[config.mk]
export PLATFORM = ihp-sg13g2
export DESIGN_NAME = trigger_engine_seg_flat
export DESIGN_NICKNAME = d
export VERILOG_FILES = /design/src/rtl/trigger_engine_seg_pkg.sv /design/src/rtl/trigger_engine_seg_if.sv /design/src/rtl/trigger_engine_seg_cond.sv /design/src/rtl/trigger_engine_seg.sv /design/src/flat_wrapper.sv
export SDC_FILE = /design/constraint.sdc
export NUM_CORES = 1
export LEC_CHECK = 0
export BUFFER_PORTS_ARGS = -buffer_cell sg13g2_buf_4
export CORE_ASPECT_RATIO = 1.75
export CORE_MARGIN = 18
export CORE_UTILIZATION = 45
export DETAILED_ROUTE_END_ITERATION = 7
export PLACE_DENSITY = 0.72
export SLEW_MARGIN = 0
export SYNTH_ARGS = -nofsm -noshare
export SYNTH_HDL_FRONTEND = slang
export SYNTH_SLANG_ARGS = --single-unit
[constraint.sdc]
create_clock -name adc_clk -period 2.7 [get_ports adc_clk]
set_clock_uncertainty 0.1 [all_clocks]
set_input_delay 0.405 -clock adc_clk [delete_from_list [all_inputs] [get_ports adc_clk]]
set_output_delay 0.405 -clock adc_clk [all_outputs]
set_load 0.01 [all_outputs]
[src/rtl/trigger_engine_seg_pkg.sv]
// Shared types for the segmented trigger engine: run-state encoding and ADC compare modes.
package trigger_engine_seg_pkg;

    typedef enum logic [2:0] {
        ST_IDLE,
        ST_WAIT_INACT,
        ST_ARMED,
        ST_DELAY,
        ST_CAPTURE,
        ST_HOLDOFF,
        ST_DONE
    } trig_state_t;

    localparam logic [1:0] MODE_ABOVE   = 2'b00;
    localparam logic [1:0] MODE_BELOW   = 2'b01;
    localparam logic [1:0] MODE_INSIDE  = 2'b10;
    localparam logic [1:0] MODE_OUTSIDE = 2'b11;

endpackage

[src/rtl/trigger_engine_seg_if.sv]
// Capture handshake between the trigger engine (master) and the sample FIFO writer (slave).
interface trigger_engine_seg_if;

    logic capture_go_o;
    logic segment_go_o;
    logic capture_done_i;

    modport master (output capture_go_o, output segment_go_o, input capture_done_i);
    modport slave  (input capture_go_o, input segment_go_o, output capture_done_i);

endinterface

[src/rtl/trigger_engine_seg_cond.sv]
// Trigger condition: windowed ADC compare or masked external combine, polarity applied, registered.
module trigger_engine_seg_cond
    import trigger_engine_seg_pkg::*;
#(
    parameter int ADC_W   = 12,
    parameter int NUM_EXT = 4
) (
    input  logic               adc_clk,
    input  logic               reset,
    input  logic [ADC_W-1:0]   adc_data,
    input  logic [NUM_EXT-1:0] ext_trig_i,
    input  logic [NUM_EXT-1:0] ext_mask_i,
    input  logic               ext_and_i,
    input  logic               source_i,
    input  logic [1:0]         adc_mode_i,
    input  logic [ADC_W-1:0]   level_hi_i,
    input  logic [ADC_W-1:0]   level_lo_i,
    input  logic               polarity_i,
    output logic               o_trig
);

    logic w_above;
    logic w_below;
    logic w_adcCond;
    logic w_extCond;
    logic w_cond;
    logic r_trig;

    always_comb begin
        w_above   = adc_data > level_hi_i;
        w_below   = adc_data < level_lo_i;
        w_adcCond = 1'b0;
        w_extCond = 1'b0;
        case (adc_mode_i)
            MODE_ABOVE:  w_adcCond = w_above;
            MODE_BELOW:  w_adcCond = w_below;
            MODE_INSIDE: w_adcCond = !w_above && !w_below;
            default:     w_adcCond = w_above || w_below;
        endcase
        // With nothing unmasked the external source never fires, even in AND mode.
        if (ext_mask_i != '0) begin
            if (ext_and_i) w_extCond = &(ext_trig_i | ~ext_mask_i);
            else           w_extCond = |(ext_trig_i & ext_mask_i);
        end
        w_cond = source_i ? w_adcCond : w_extCond;
    end

    always_ff @(posedge adc_clk) begin
        if (reset) r_trig <= 1'b0;
        else       r_trig <= polarity_i ? w_cond : ~w_cond;
    end

    assign o_trig = r_trig;

endmodule

[src/rtl/trigger_engine_seg.sv]
// Segmented trigger engine: trigger_now sync, run FSM, and offset/holdoff/segment/length counters.
module trigger_engine_seg
    import trigger_engine_seg_pkg::*;
#(
    parameter int ADC_W   = 12,
    parameter int NUM_EXT = 4,
    parameter int OFF_W   = 32,
    parameter int HOLD_W  = 16,
    parameter int SEG_W   = 16,
    parameter int LEN_W   = 32
) (
    input  logic                 adc_clk,
    input  logic                 reset,
    input  logic [ADC_W-1:0]     adc_data,
    input  logic [NUM_EXT-1:0]   ext_trig_i,
    input  logic [NUM_EXT-1:0]   ext_mask_i,
    input  logic                 ext_and_i,
    input  logic                 source_i,
    input  logic [1:0]           adc_mode_i,
    input  logic [ADC_W-1:0]     level_hi_i,
    input  logic [ADC_W-1:0]     level_lo_i,
    input  logic                 polarity_i,
    input  logic                 wait_i,
    input  logic                 trigger_now_i,
    input  logic                 arm_i,
    input  logic [OFF_W-1:0]     offset_i,
    input  logic [HOLD_W-1:0]    holdoff_i,
    input  logic [SEG_W-1:0]     num_segments_i,
    trigger_engine_seg_if.master cap_if,
    output logic                 arm_o,
    output logic [SEG_W-1:0]     seg_count_o,
    output logic [LEN_W-1:0]     trigger_length_o,
    output logic                 done_o
);

    trig_state_t       r_state;
    trig_state_t       w_nextState;
    trig_state_t       w_runEntry;
    trig_state_t       w_trigTarget;
    logic              w_trig;
    logic [2:0]        r_nowSync;
    logic              r_nowP;
    logic              r_armPrev;
    logic              w_armRise;
    logic              r_inCapture;
    logic [OFF_W-1:0]  r_delayCnt;
    logic [HOLD_W-1:0] r_holdCnt;
    logic [SEG_W-1:0]  r_segCount;
    logic [SEG_W-1:0]  w_segInc;
    logic [SEG_W-1:0]  w_segMax;
    logic [LEN_W-1:0]  r_trigLen;

    trigger_engine_seg_cond #(.ADC_W(ADC_W), .NUM_EXT(NUM_EXT)) u_cond (
        .adc_clk    (adc_clk),
        .reset      (reset),
        .adc_data   (adc_data),
        .ext_trig_i (ext_trig_i),
        .ext_mask_i (ext_mask_i),
        .ext_and_i  (ext_and_i),
        .source_i   (source_i),
        .adc_mode_i (adc_mode_i),
        .level_hi_i (level_hi_i),
        .level_lo_i (level_lo_i),
        .polarity_i (polarity_i),
        .o_trig     (w_trig)
    );

    assign w_armRise    = arm_i && !r_armPrev;
    assign w_runEntry   = wait_i ? ST_WAIT_INACT : ST_ARMED;
    // Zero offset skips DELAY so capture starts the cycle after the trigger cycle.
    assign w_trigTarget = (offset_i == '0) ? ST_CAPTURE : ST_DELAY;
    assign w_segMax     = (num_segments_i == '0) ? SEG_W'(1) : num_segments_i;
    assign w_segInc     = (&r_segCount) ? r_segCount : r_segCount + SEG_W'(1);

    always_ff @(posedge adc_clk) begin
        if (reset) r_state <= ST_IDLE;
        else       r_state <= w_nextState;
    end

    always_comb begin
        w_nextState = r_state;
        if (!arm_i) begin
            w_nextState = ST_IDLE;
        end else begin
            case (r_state)
                ST_IDLE:       if (w_armRise) w_nextState = w_runEntry;
                ST_WAIT_INACT: begin
                    if (r_nowP)       w_nextState = w_trigTarget;
                    else if (!w_trig) w_nextState = ST_ARMED;
                end
                ST_ARMED:      if (w_trig || r_nowP) w_nextState = w_trigTarget;
                ST_DELAY:      if (r_delayCnt == offset_i - OFF_W'(1)) w_nextState = ST_CAPTURE;
                ST_CAPTURE: begin
                    if (cap_if.capture_done_i) begin
                        if (w_segInc >= w_segMax)  w_nextState = ST_DONE;
                        else if (holdoff_i == '0)  w_nextState = w_runEntry;
                        else                       w_nextState = ST_HOLDOFF;
                    end
                end
                ST_HOLDOFF:    if (r_holdCnt == holdoff_i - HOLD_W'(1)) w_nextState = w_runEntry;
                ST_DONE:       w_nextState = ST_DONE;
                default:       w_nextState = ST_IDLE;
            endcase
        end
    end

    always_ff @(posedge adc_clk) begin
        if (reset) begin
            r_nowSync   <= '0;
            r_nowP      <= 1'b0;
            r_armPrev   <= 1'b0;
            r_inCapture <= 1'b0;
            r_delayCnt  <= '0;
            r_holdCnt   <= '0;
            r_segCount  <= '0;
            r_trigLen   <= '0;
        end else begin
            r_nowSync   <= {r_nowSync[1:0], trigger_now_i};
            r_nowP      <= r_nowSync[1] && !r_nowSync[2];
            r_armPrev   <= arm_i;
            r_inCapture <= (r_state == ST_CAPTURE);
            r_delayCnt  <= (r_state == ST_DELAY)   ? r_delayCnt + OFF_W'(1)  : '0;
            r_holdCnt   <= (r_state == ST_HOLDOFF) ? r_holdCnt + HOLD_W'(1) : '0;
            // Abort dominates a coincident capture_done.
            if (!arm_i)
                r_segCount <= '0;
            else if (r_state == ST_CAPTURE && cap_if.capture_done_i)
                r_segCount <= w_segInc;
            if (w_armRise)
                r_trigLen <= '0;
            else if (r_state != ST_IDLE && w_trig && !(&r_trigLen))
                r_trigLen <= r_trigLen + LEN_W'(1);
        end
    end

    assign arm_o               = (r_state != ST_IDLE);
    assign done_o              = (r_state == ST_DONE);
    assign cap_if.capture_go_o = (r_state == ST_CAPTURE);
    assign cap_if.segment_go_o = (r_state == ST_CAPTURE) && !r_inCapture;
    assign seg_count_o         = r_segCount;
    assign trigger_length_o    = r_trigLen;

endmodule

[src/flat_wrapper.sv]
// flat-port wrapper written by rule: the top's interface ports become plain ports
module trigger_engine_seg_flat import trigger_engine_seg_pkg::*;
#(
    parameter int ADC_W   = 12,
    parameter int NUM_EXT = 4,
    parameter int OFF_W   = 32,
    parameter int HOLD_W  = 16,
    parameter int SEG_W   = 16,
    parameter int LEN_W   = 32
)
  (adc_clk, reset, adc_data, ext_trig_i, ext_mask_i, ext_and_i, source_i, adc_mode_i, level_hi_i, level_lo_i, polarity_i, wait_i, trigger_now_i, arm_i, offset_i, holdoff_i, num_segments_i, arm_o, seg_count_o, trigger_length_o, done_o, cap_if_capture_go_o, cap_if_segment_go_o, cap_if_capture_done_i);
  trigger_engine_seg_if cap_if_i ();
  input  logic adc_clk;
  input  logic reset;
  input  logic [ADC_W-1:0] adc_data;
  input  logic [NUM_EXT-1:0] ext_trig_i;
  input  logic [NUM_EXT-1:0] ext_mask_i;
  input  logic ext_and_i;
  input  logic source_i;
  input  logic [1:0] adc_mode_i;
  input  logic [ADC_W-1:0] level_hi_i;
  input  logic [ADC_W-1:0] level_lo_i;
  input  logic polarity_i;
  input  logic wait_i;
  input  logic trigger_now_i;
  input  logic arm_i;
  input  logic [OFF_W-1:0] offset_i;
  input  logic [HOLD_W-1:0] holdoff_i;
  input  logic [SEG_W-1:0] num_segments_i;
  output logic arm_o;
  output logic [SEG_W-1:0] seg_count_o;
  output logic [LEN_W-1:0] trigger_length_o;
  output logic done_o;
  output wire logic [$bits(cap_if_i.capture_go_o)-1:0] cap_if_capture_go_o;
  output wire logic [$bits(cap_if_i.segment_go_o)-1:0] cap_if_segment_go_o;
  input wire logic [$bits(cap_if_i.capture_done_i)-1:0] cap_if_capture_done_i;
  assign cap_if_capture_go_o = cap_if_i.capture_go_o;
  assign cap_if_segment_go_o = cap_if_i.segment_go_o;
  assign cap_if_i.capture_done_i = cap_if_capture_done_i;
  trigger_engine_seg #(.ADC_W(ADC_W), .NUM_EXT(NUM_EXT), .OFF_W(OFF_W), .HOLD_W(HOLD_W), .SEG_W(SEG_W), .LEN_W(LEN_W)) u_core (.adc_clk(adc_clk), .reset(reset), .adc_data(adc_data), .ext_trig_i(ext_trig_i), .ext_mask_i(ext_mask_i), .ext_and_i(ext_and_i), .source_i(source_i), .adc_mode_i(adc_mode_i), .level_hi_i(level_hi_i), .level_lo_i(level_lo_i), .polarity_i(polarity_i), .wait_i(wait_i), .trigger_now_i(trigger_now_i), .arm_i(arm_i), .offset_i(offset_i), .holdoff_i(holdoff_i), .num_segments_i(num_segments_i), .cap_if(cap_if_i), .arm_o(arm_o), .seg_count_o(seg_count_o), .trigger_length_o(trigger_length_o), .done_o(done_o));
endmodule
# Yosys cells after proc, flatten, opt, wreduce, memory -nomap -nowiden
# Index checks and enable logic that the tools add are counted.
# classes
add_sub_neg	6
n_lt_le_gt_ge	3
eq_ne	16
n_mux	19
bitwise	7
n_reduce_logical	31
# op_table
cell	count
adder 32 x 1 -> 32 bit (second input constant)	2
adder 16 x 1 -> 16 bit (second input constant)	2
equality test 32 bit	1
logical NOT 16 bit	2
logical NOT 32 bit	1
two-way mux 16 bit	2
AND reduction 32 bit	1
subtractor 32 x 1 -> 32 bit (second input constant)	1
two-way mux 3 bit	10
case mux 3 bit (7 select lines)	1
equality test 16 bit	1
>= comparator 16 bit	1
AND reduction 16 bit	1
subtractor 16 x 1 -> 16 bit (second input constant)	1
> comparator 12 bit	1
less-than comparator 12 bit	1
inequality test 2 x 1 -> 1 bit (second input constant)	5
equality test 3 bit (second input constant)	3
OR reduction 2 bit	4
logical AND 1 bit	7
equality test 3 x 2 -> 1 bit (second input constant)	2
logical NOT 1 bit	6
AND reduction 6 bit	1
AND 4 bit	1
17 further kinds	24
# word_totals
regBits	106
input_bits	119
output_inout_bits	52

# Longest topological paths before layout
# Gate-level depths: netlist of run 1.
# logic_depth
ltp_word	8
ltp_mapped	13
mapped_depth_nobuf	9

# Modules after synthesis
# From an unflattened synthesis of run 1, not the netlist that was laid out.
# hier_totals
cells_unflattened	1133
hier_area_um2	15554.0
# by_module_without_submodules
module	n_inst	cells_per_inst	area_per_inst_um2	seq_area_each_um2
trigger_engine_seg	1	1005	14285.9	5143.8
trigger_engine_seg_cond	1	128	1268.1	49.0

# Worst setup path after synthesis of run 1
# No wires, ideal clock.
# synth_path
path_type	input to register
from	in offset_i[0]
to	reg u_core.r_state[0]
setup_ps	134
t_arrival_ps	2105
required_ps	2466
slack_ps	361
cell_stages	12
n_path_buf	3
cell_sequence	nor4_2 buf_8 nand4_1 buf_4 nor4_2 mux2_2 a22oi_1 nand4_1 or4_1 buf_4 a221oi_1 a221oi_1
# synth_via
elab_chain_len	4
word_cells_on_any_way	9
# synth_lines
item	line_no	rtl
from (decl)	flat_wrapper.sv:27	input logic [OFF_W-1:0] offset_i;
subtractor 32 x 1 -> 32 bit / logical NOT 32 bit (equally long branches)	trigger_engine_seg.sv:92, trigger_engine_seg.sv:71	
equality test 32 bit / two-way mux 3 bit (equally long branches)	trigger_engine_seg.sv:92, trigger_engine_seg.sv:71	
inequality test 2 x 1 -> 1 bit (no line) (tied with other cells)	--	
AND reduction 6 bit (no line) / case mux 3 bit (7 select lines) (equally long branches)	--	
to (signal assigned)	trigger_engine_seg.sv:77	else r_state <= w_nextState;
to (decl)	trigger_engine_seg.sv:36	trig_state_t r_state;
# Several ways; a longest one is shown, not always the timed one. The select of a mux whose other input is x is not followed.
# A chain may end at the register's enable or synchronous reset.

# Worst setup path after layout of run 1
# layout_path
from	reg u_core.r_segCount[3], in the netlist u_core.seg_count_o[3]
to	reg u_core.r_state[0]
# layout_via
elab_chain_len	6
word_cells_on_any_way	7
# layout_lines
item	line_no	rtl
from (decl)	trigger_engine_seg.sv:48	logic [SEG_W-1:0] r_segCount;
from (signal assigned)	trigger_engine_seg.sv:128	r_segCount <= w_segInc;
adder 16 x 1 -> 16 bit / AND reduction 16 bit (equally long branches)	trigger_engine_seg.sv:73	assign w_segInc = (&r_segCount) ? r_segCount : r_segCount + SEG_W'(1);
two-way mux 16 bit (*)	trigger_engine_seg.sv:73	
>= comparator 16 bit (*)	trigger_engine_seg.sv:95	if (w_segInc >= w_segMax) w_nextState = ST_DONE;
two-way mux 3 bit (*)	trigger_engine_seg.sv:95	
two-way mux 3 bit (*)	trigger_engine_seg.sv:94	if (cap_if.capture_done_i) begin
case mux 3 bit (7 select lines) (*)	trigger_engine_seg.sv:85	case (r_state)
# Every way passes the cells marked *; elsewhere a longest branch is shown, timed or not. The select of a mux whose other input is x is not followed.

==> flow_metrics.env, run 1 <==
export IMPL_status="complete, but fails checks"
export IMPL_violations="max-fanout violations"
export IMPL_dp_cells=1339
export IMPL_htreeDepth=4
export IMPL_r2r_cells=11
export IMPL_antenna_found_initial=0
export IMPL_critPathLaunch="u_core.seg_count_o[3]"
export IMPL_area_growth_pct=25.14
export IMPL_cp_data_required_time_ns=2.76
export IMPL_dieArea_mm2=0.04794
export IMPL_r2r_setup_slack_ns=0.30
export IMPL_path_cells="nand4_1, buf_1, buf_1, nor4_1, xnor2_1, nand2_1, and3_1, nand3_1, nand4_1, or3_1, a221oi_1"
export IMPL_holdPathStages=1
export IMPL_ctsRootBufferMaster="buf_8"
export IMPL_io_buffers=170
export IMPL_initial_core_util=0.4564
export IMPL_path_clk_slew_ns=0.03
export IMPL_cts_resized=0
export IMPL_cap_violations=0
export IMPL_drt_initial_drc_count=501
export IMPL_fillerInstances=1865
export IMPL_viasPerCell=5.924
export IMPL_crit_path_max_incr_delay_ns=0.33
export IMPL_numCtsBuffers=17
export IMPL_metal4_usage=0.003570
export IMPL_cp_start_kind="flip-flop"
export IMPL_syn_avg_cell_area_um2=13.61
export IMPL_drc=0
export IMPL_syn_inst=1092
export IMPL_path_buf_inv=2
export IMPL_fin_cells=1362
export IMPL_crit_slowest_cell="nand4_1"
export IMPL_totalWireLength_mm=32.56
export IMPL_yosys_warnings=1
export IMPL_maxSlewViolCount=0
export IMPL_worst_pin_slew_ns=0.3969
export IMPL_synth_mux_area_frac=0.02587
export IMPL_fanout_violations=1
export IMPL_io_pins=171
export IMPL_tritoncts="built"
export IMPL_tapCellCount=0
export IMPL_slew_headroom=0.8417
export IMPL_die_x_um=173.4
export IMPL_r2r_start="u_core.seg_count_o[3]"
export IMPL_drive_gt1_frac=0.1476
export IMPL_grt_use_total=0.09234
export IMPL_path_delay_family="simple AND/OR/NAND/NOR gates"
export IMPL_fmax_mhz=415.9
export IMPL_place_congestion=0.5833
export IMPL_synth_xor_area_frac=0.1133
export IMPL_clkLatencyLatePin_ns=0.30
export IMPL_p_leak_uw=0.9633
export IMPL_end_kind="flip-flop"
export IMPL_grt_busiest_layer="Metal2"
export IMPL_grt_overflow=0
export IMPL_coreArea_mm2=0.03258
export IMPL_ys_ff_latch=106
export IMPL_dp_hpwl_mm=27.03
export IMPL_setup_viol=0
export IMPL_hold_viol_final=0
export IMPL_die_h_um=276.5
export IMPL_holdCritStartpoint="u_core.r_nowSync[2]"
export IMPL_grt_max_degree=17
export IMPL_multi_input_area_mm2=0.008649
export IMPL_cts_setup_buffers=0
export IMPL_use_metal2=0.2576
export IMPL_rsz0062_at_grt="no"
export IMPL_grt_pass1_wl_mm=51.68
export IMPL_rows=63
export IMPL_fin_crit_ns=2.405
export IMPL_cts_sinks=106
export IMPL_fin_nets=1477
export IMPL_detail_route_wl_per_cell_um=23.90
export IMPL_metal3_usage=0.1250
export IMPL_r2r_end="u_core.r_state[0]"
export IMPL_synthSimpleGateAreaFrac=0.3297
export IMPL_cts_hold_buf=0
export IMPL_antenna_cells=0
export IMPL_critical_path_class="flip-flop to flip-flop"
export IMPL_synth_comb_area_leader="simple AND/OR/NAND/NOR gates"
export IMPL_drt_pass1_iterations=5
export IMPL_synth_compound_area_frac=0.1130
export IMPL_cp_arrival_ns=2.46
export IMPL_crit_cells=11
export IMPL_crit_fanout=6
export IMPL_power_density_mw_per_mm2=209.3
export IMPL_seq_area_frac_synth=0.3493
export IMPL_synthDistinctLibCells=36
export IMPL_hp_class="flip-flop to flip-flop"
export IMPL_fin_tns_setup_ns=0
export IMPL_ant_nets=0
export IMPL_seq_area_mm2=0.005193
export IMPL_fin_crit_sh=0.8906
export IMPL_peakVddDrop_uv=3592
export IMPL_max_clock_path_buffers=2
export IMPL_synth_area_mm2=0.01487
export IMPL_grt_pass1_vias=7898
export IMPL_hold_end="u_core.r_nowP"
export IMPL_via_count=8068
## area by class of cell
type	count	share of cell area
clock buffers	17	0.04028
clock inverters	6	0.001755
inverters	68	0.01999
multi-input cells	838	0.4649
flip-flops and latches	106	0.2791
tie cells	106	0.04135
repair buffers	221	0.1526
## routing by layer
layer,part of all wire,wire length [um],vias up
Metal1,-,-,4264
Metal2,0.56,18250,3564
Metal3,0.39,12770,240
Metal4,0.047,1538,0
Metal5,0,0,-
## sequential cells by signal, indices dropped and copies added, names as in the netlist
signal / flops
u_core.r_armPrev: 1
u_core.r_delayCnt: 32
u_core.r_holdCnt: 16
u_core.r_inCapture: 1
u_core.r_nowP: 1
u_core.r_nowSync: 3
u_core.r_state: 3
u_core.seg_count_o: 16
u_core.trigger_length_o: 32
u_core.u_cond.o_trig: 1
## synthesized netlist by cell type (all sizes together)
master	instances	share of area
nor3	52	0.033
nand3	52	0.032
xnor2	71	0.069
a221oi	21	0.021
tiehi	1	0.00049
nor4	38	0.032
dfrbpq	106	0.35
nand4	28	0.021
or4	9	0.0088
and3	17	0.015
mux2	21	0.026
and2	20	0.012
a21oi	48	0.029
buf	79	0.043
or3	7	0.0061
inv	68	0.025
or2	6	0.0037
nor2b	30	0.018
a21o	9	0.0077
o21ai	61	0.037
nand2b	36	0.022
xor2	45	0.044
nand3b	12	0.010
nor2	152	0.074
nand2	69	0.034
and4	9	0.0088
a22oi	25	0.018
## layout by cell type, fill, tap and decap left out, drive strengths merged, types with 12 or more instances in the layout
master | Yosys | routed
buf | 79 | 238
nor2 | 152 | 152
dfrbpq | 106 | 106
tiehi | 1 | 106
inv | 68 | 74
xnor2 | 71 | 71
nand2 | 69 | 69
o21ai | 61 | 61
nand3 | 52 | 52
nor3 | 52 | 52
a21oi | 48 | 48
xor2 | 45 | 45
nor4 | 38 | 38
nand2b | 36 | 36
nor2b | 30 | 30
nand4 | 28 | 28
a22oi | 25 | 25
a221oi | 21 | 21
mux2 | 21 | 21
and2 | 20 | 20
and3 | 17 | 17
nand3b | 12 | 12
## through the flow
| step | setup WS (ns) | total power (uW) | utilization | instance area [um2] | hold slack [ns] |
|---|---|---|---|---|---|
| floorplan | 0.3610 | 2366 | - | 15630 | 0.1144 |
| global placement | 0.2278 | 2539 | 0.5471 | 17820 | 0.1251 |
| detailed placement | 0.2003 | 2545 | 0.5471 | 17820 | 0.1262 |
| CTS | 0.3311 | 3919 | 0.5711 | 18600 | 0.1320 |
| global route | 0.1710 | 4021 | 0.5711 | 18600 | 0.1372 |
| finish | 0.2955 | 3894 | 0.5711 | 18600 | 0.1298 |
## how the worst max path moves through the flow
stage / endpoint
final: u_core.r_state[0]
after global routing: u_core.r_state[2]
after CTS: u_core.r_state[1]
after detailed placement: u_core.r_state[0]
after global placement: u_core.r_state[0]
after floorplan: u_core.r_state[0]
## power breakdown
group / internal, uW / switching, uW / total, uW
sequential: 2140 / 6.60 / 2150
combinational: 187 / 196 / 382
clock: 894 / 470 / 1360
total: 3220 / 672 / 3890
## worst register-to-register path: cells and delay by family (launching register included)
family          cells  stage delay [ns]
flops               1             0.24
compound gates      1             0.12
simple gates        7             1.29
xor+xnor            1             0.15
buf+inv             2             0.36
## logic make-up after synthesis
| family | after synthesis |
|---|---|
| compound gates | 164 |
| xor+xnor | 116 |
| buf+inv | 147 |
| flops | 106 |
| mux | 21 |
| other cells | 1 |
| simple gates | 537 |
(Power assumes the default switching activity.)
==> inputs of run 2 (changes only) <==
--- a/config.mk
+++ b/config.mk
@@ -8,9 +8,9 @@
 export BUFFER_PORTS_ARGS = -buffer_cell sg13g2_buf_4
 export CORE_ASPECT_RATIO = 1.75
 export CORE_MARGIN = 18
-export CORE_UTILIZATION = 45
+export CORE_UTILIZATION = 40
 export DETAILED_ROUTE_END_ITERATION = 7
-export PLACE_DENSITY = 0.72
+export PLACE_DENSITY = 0.65
 export SLEW_MARGIN = 0
 export SYNTH_ARGS = -nofsm -noshare
 export SYNTH_HDL_FRONTEND = slang
==> run 2 against run 1 <==
  * The run still ends with max-fanout violations unresolved
  * Hold slack improved by 0.0048 ns
  * Worst setup slack improved by 0.061 ns
  * Cell count increased by 0.22%
  * Non-clock buffer count increased by 3
  * Sequential share of layout area about the same
  * Largest power group unchanged
  * Global-route usage decreased by 0.81 points
  * Largest cell class unchanged
  * Cell area increased by 0.13%
  * Combinational power about the same
  * Total power about the same
==> flow_metrics.env, run 2 (same netlist as run 1, synthesis figures left out) <==
export IMPL_fmax_mhz=426.7
export IMPL_slew_headroom=0.8467
export IMPL_pwr_share_clk=0.350
export IMPL_dp_hpwl_mm=27.61
export IMPL_cts_sinks=106
export IMPL_p_int_uw=3221
export IMPL_cts_resized=0
export IMPL_drive_gt1_frac=0.1480
export IMPL_fin_nets=1480
export IMPL_final_common_cell="buf_4"
export IMPL_comb_power_share=0.099
export IMPL_cts_hold_buf=0
export IMPL_violations="max-fanout violations"
export IMPL_cp_start_kind="flip-flop"
export IMPL_tritoncts="built"
export IMPL_io_pins=171
export IMPL_area_growth_pct=25.30
export IMPL_cp_arrival_ns=2.40
export IMPL_swShare=0.1724
export IMPL_fin_tns_setup_ns=0
export IMPL_antenna_found_initial=0
export IMPL_setup_viol=0
export IMPL_p_sw_uw=671.2
export IMPL_cts_setup_buffers=0
export IMPL_fin_cells=1365
export IMPL_grt_overflow=0
export IMPL_dp_cells=1342
export IMPL_drc=0
export IMPL_die_x_um=181.7
export IMPL_fin_crit_ns=2.344
export IMPL_fanout_violations=1
export IMPL_clkLatencyLatePin_ns=0.30
export IMPL_drt_initial_drc_count=502
export IMPL_numCtsBuffers=17
export IMPL_maxSlewViolCount=0
export IMPL_grt_max_degree=17
export IMPL_totalWireLength_mm=33.09
export IMPL_cap_violations=0
export IMPL_max_clock_path_buffers=2
export IMPL_fillerInstances=2218
export IMPL_io_buffers=170
export IMPL_ctsRootBufferMaster="buf_8"
export IMPL_rows=67
export IMPL_grt_pass1_wl_mm=51.27
export IMPL_antenna_cells=0
export IMPL_tapCellCount=0
export IMPL_cp_data_required_time_ns=2.76
export IMPL_hold_viol_final=0
export IMPL_status="complete, but fails checks"
export IMPL_power_density_mw_per_mm2=209.0
export IMPL_via_count=7941
export IMPL_die_h_um=291.0
export IMPL_viasPerCell=5.818
export IMPL_placed_area_mm2=0.01785
export IMPL_worst_pin_slew_ns=0.3844
export IMPL_final_cell_mix="170 x buf_4, 152 x nor2_1, 106 x dfrbpq_1, 106 x tiehi, 73 x inv_1"
export IMPL_end_kind="flip-flop"
export IMPL_rsz0062_at_grt="no"
export IMPL_seqPwrFrac=0.551
export IMPL_htreeDepth=4
export IMPL_detail_route_wl_per_cell_um=24.24
export IMPL_peakVddDrop_uv=5128
export IMPL_crit_fanout=8
export IMPL_coreArea_mm2=0.03683
export IMPL_final_area_mm2=0.01863
export IMPL_final_util=0.5057
export IMPL_hp_class="flip-flop to flip-flop"
export IMPL_critical_path_class="flip-flop to flip-flop"
export IMPL_fin_crit_sh=0.8680
export IMPL_path_clk_slew_ns=0.03
export IMPL_drt_pass1_iterations=5
export IMPL_grt_use_total=0.08419
export IMPL_p_leak_uw=1.223
export IMPL_place_congestion=0.5784
export IMPL_grt_pass1_vias=7741
export IMPL_dieArea_mm2=0.05289
export IMPL_ant_nets=0
export IMPL_initial_core_util=0.4036
export IMPL_power_uw=3893
## run 2: cell count changes in the layout (fill, tap and decap cells not counted), sizes merged
cell,change
buf,+3
## run 2: metrics by stage
| step | hold slack (ns) | setup slack (ns) |
|---|---|---|
| 2_1_floorplan | 0.1144 | 0.3610 |
| 3_3_place_gp | 0.1190 | 0.2261 |
| 3_5_place_dp | 0.1331 | 0.1699 |
| 4_1_cts | 0.1096 | 0.3283 |
| 5_1_grt | 0.09954 | 0.1061 |
| 6_report | 0.1346 | 0.3563 |
## run 2: routing by layer
layer	vias to the layer above	GRT usage	wire length, um
Metal1	4265	-	-
Metal2	3498	0.2317	18850
Metal3	176	0.1181	13350
Metal4	2	0.0005935	888
Metal5	-	0	2
## run 2: path summary, 6_finish.rpt
kind | cells after the start | slack, ns | endpoint | start
worst min-delay path | 1 | 0.13 | u_core.r_nowP | u_core.r_nowSync[2]
worst min register to register | 1 | 0.13 | u_core.r_nowP | u_core.r_nowSync[2]
worst max-delay path | 11 | 0.36 | u_core.r_state[0] | u_core.seg_count_o[3]
worst max register to register | 11 | 0.36 | u_core.r_state[0] | u_core.seg_count_o[3]
## run 2: power by group through the flow
stage / logic (uW) / registers, uW / clock network [uW]
2_1_floorplan: 204 / 2160 / 0
6_report: 384 / 2150 / 1360
5_1_grt: 422 / 2150 / 1460
4_1_cts: 381 / 2150 / 1400
3_5_place_dp: 379 / 2170 / 0
3_3_place_gp: 375 / 2170 / 0
## run 2: final cells by class
type                       count  area [um2]  share of cell area
sequential                   106        5193              0.2788
tie                          106       769.3             0.04130
inverter                      68       372.0             0.01997
clock inverter                 6       32.66            0.001753
timing repair buffer         224        2863              0.1537
clock buffer                  17       749.3             0.04023
multi-input combinational    838        8649              0.4643
## run 2: worst max-delay path, stage by stage, from the launching register on
cell	delay, ns
dfrbpq_1	0.24
nand4_1	0.31
buf_2	0.21
buf_2	0.12
nor4_1	0.22
xnor2_1	0.14
nand2_1	0.13
and3_1	0.12
nand3_1	0.04
nand4_1	0.24
or3_1	0.21
a221oi_1	0.12
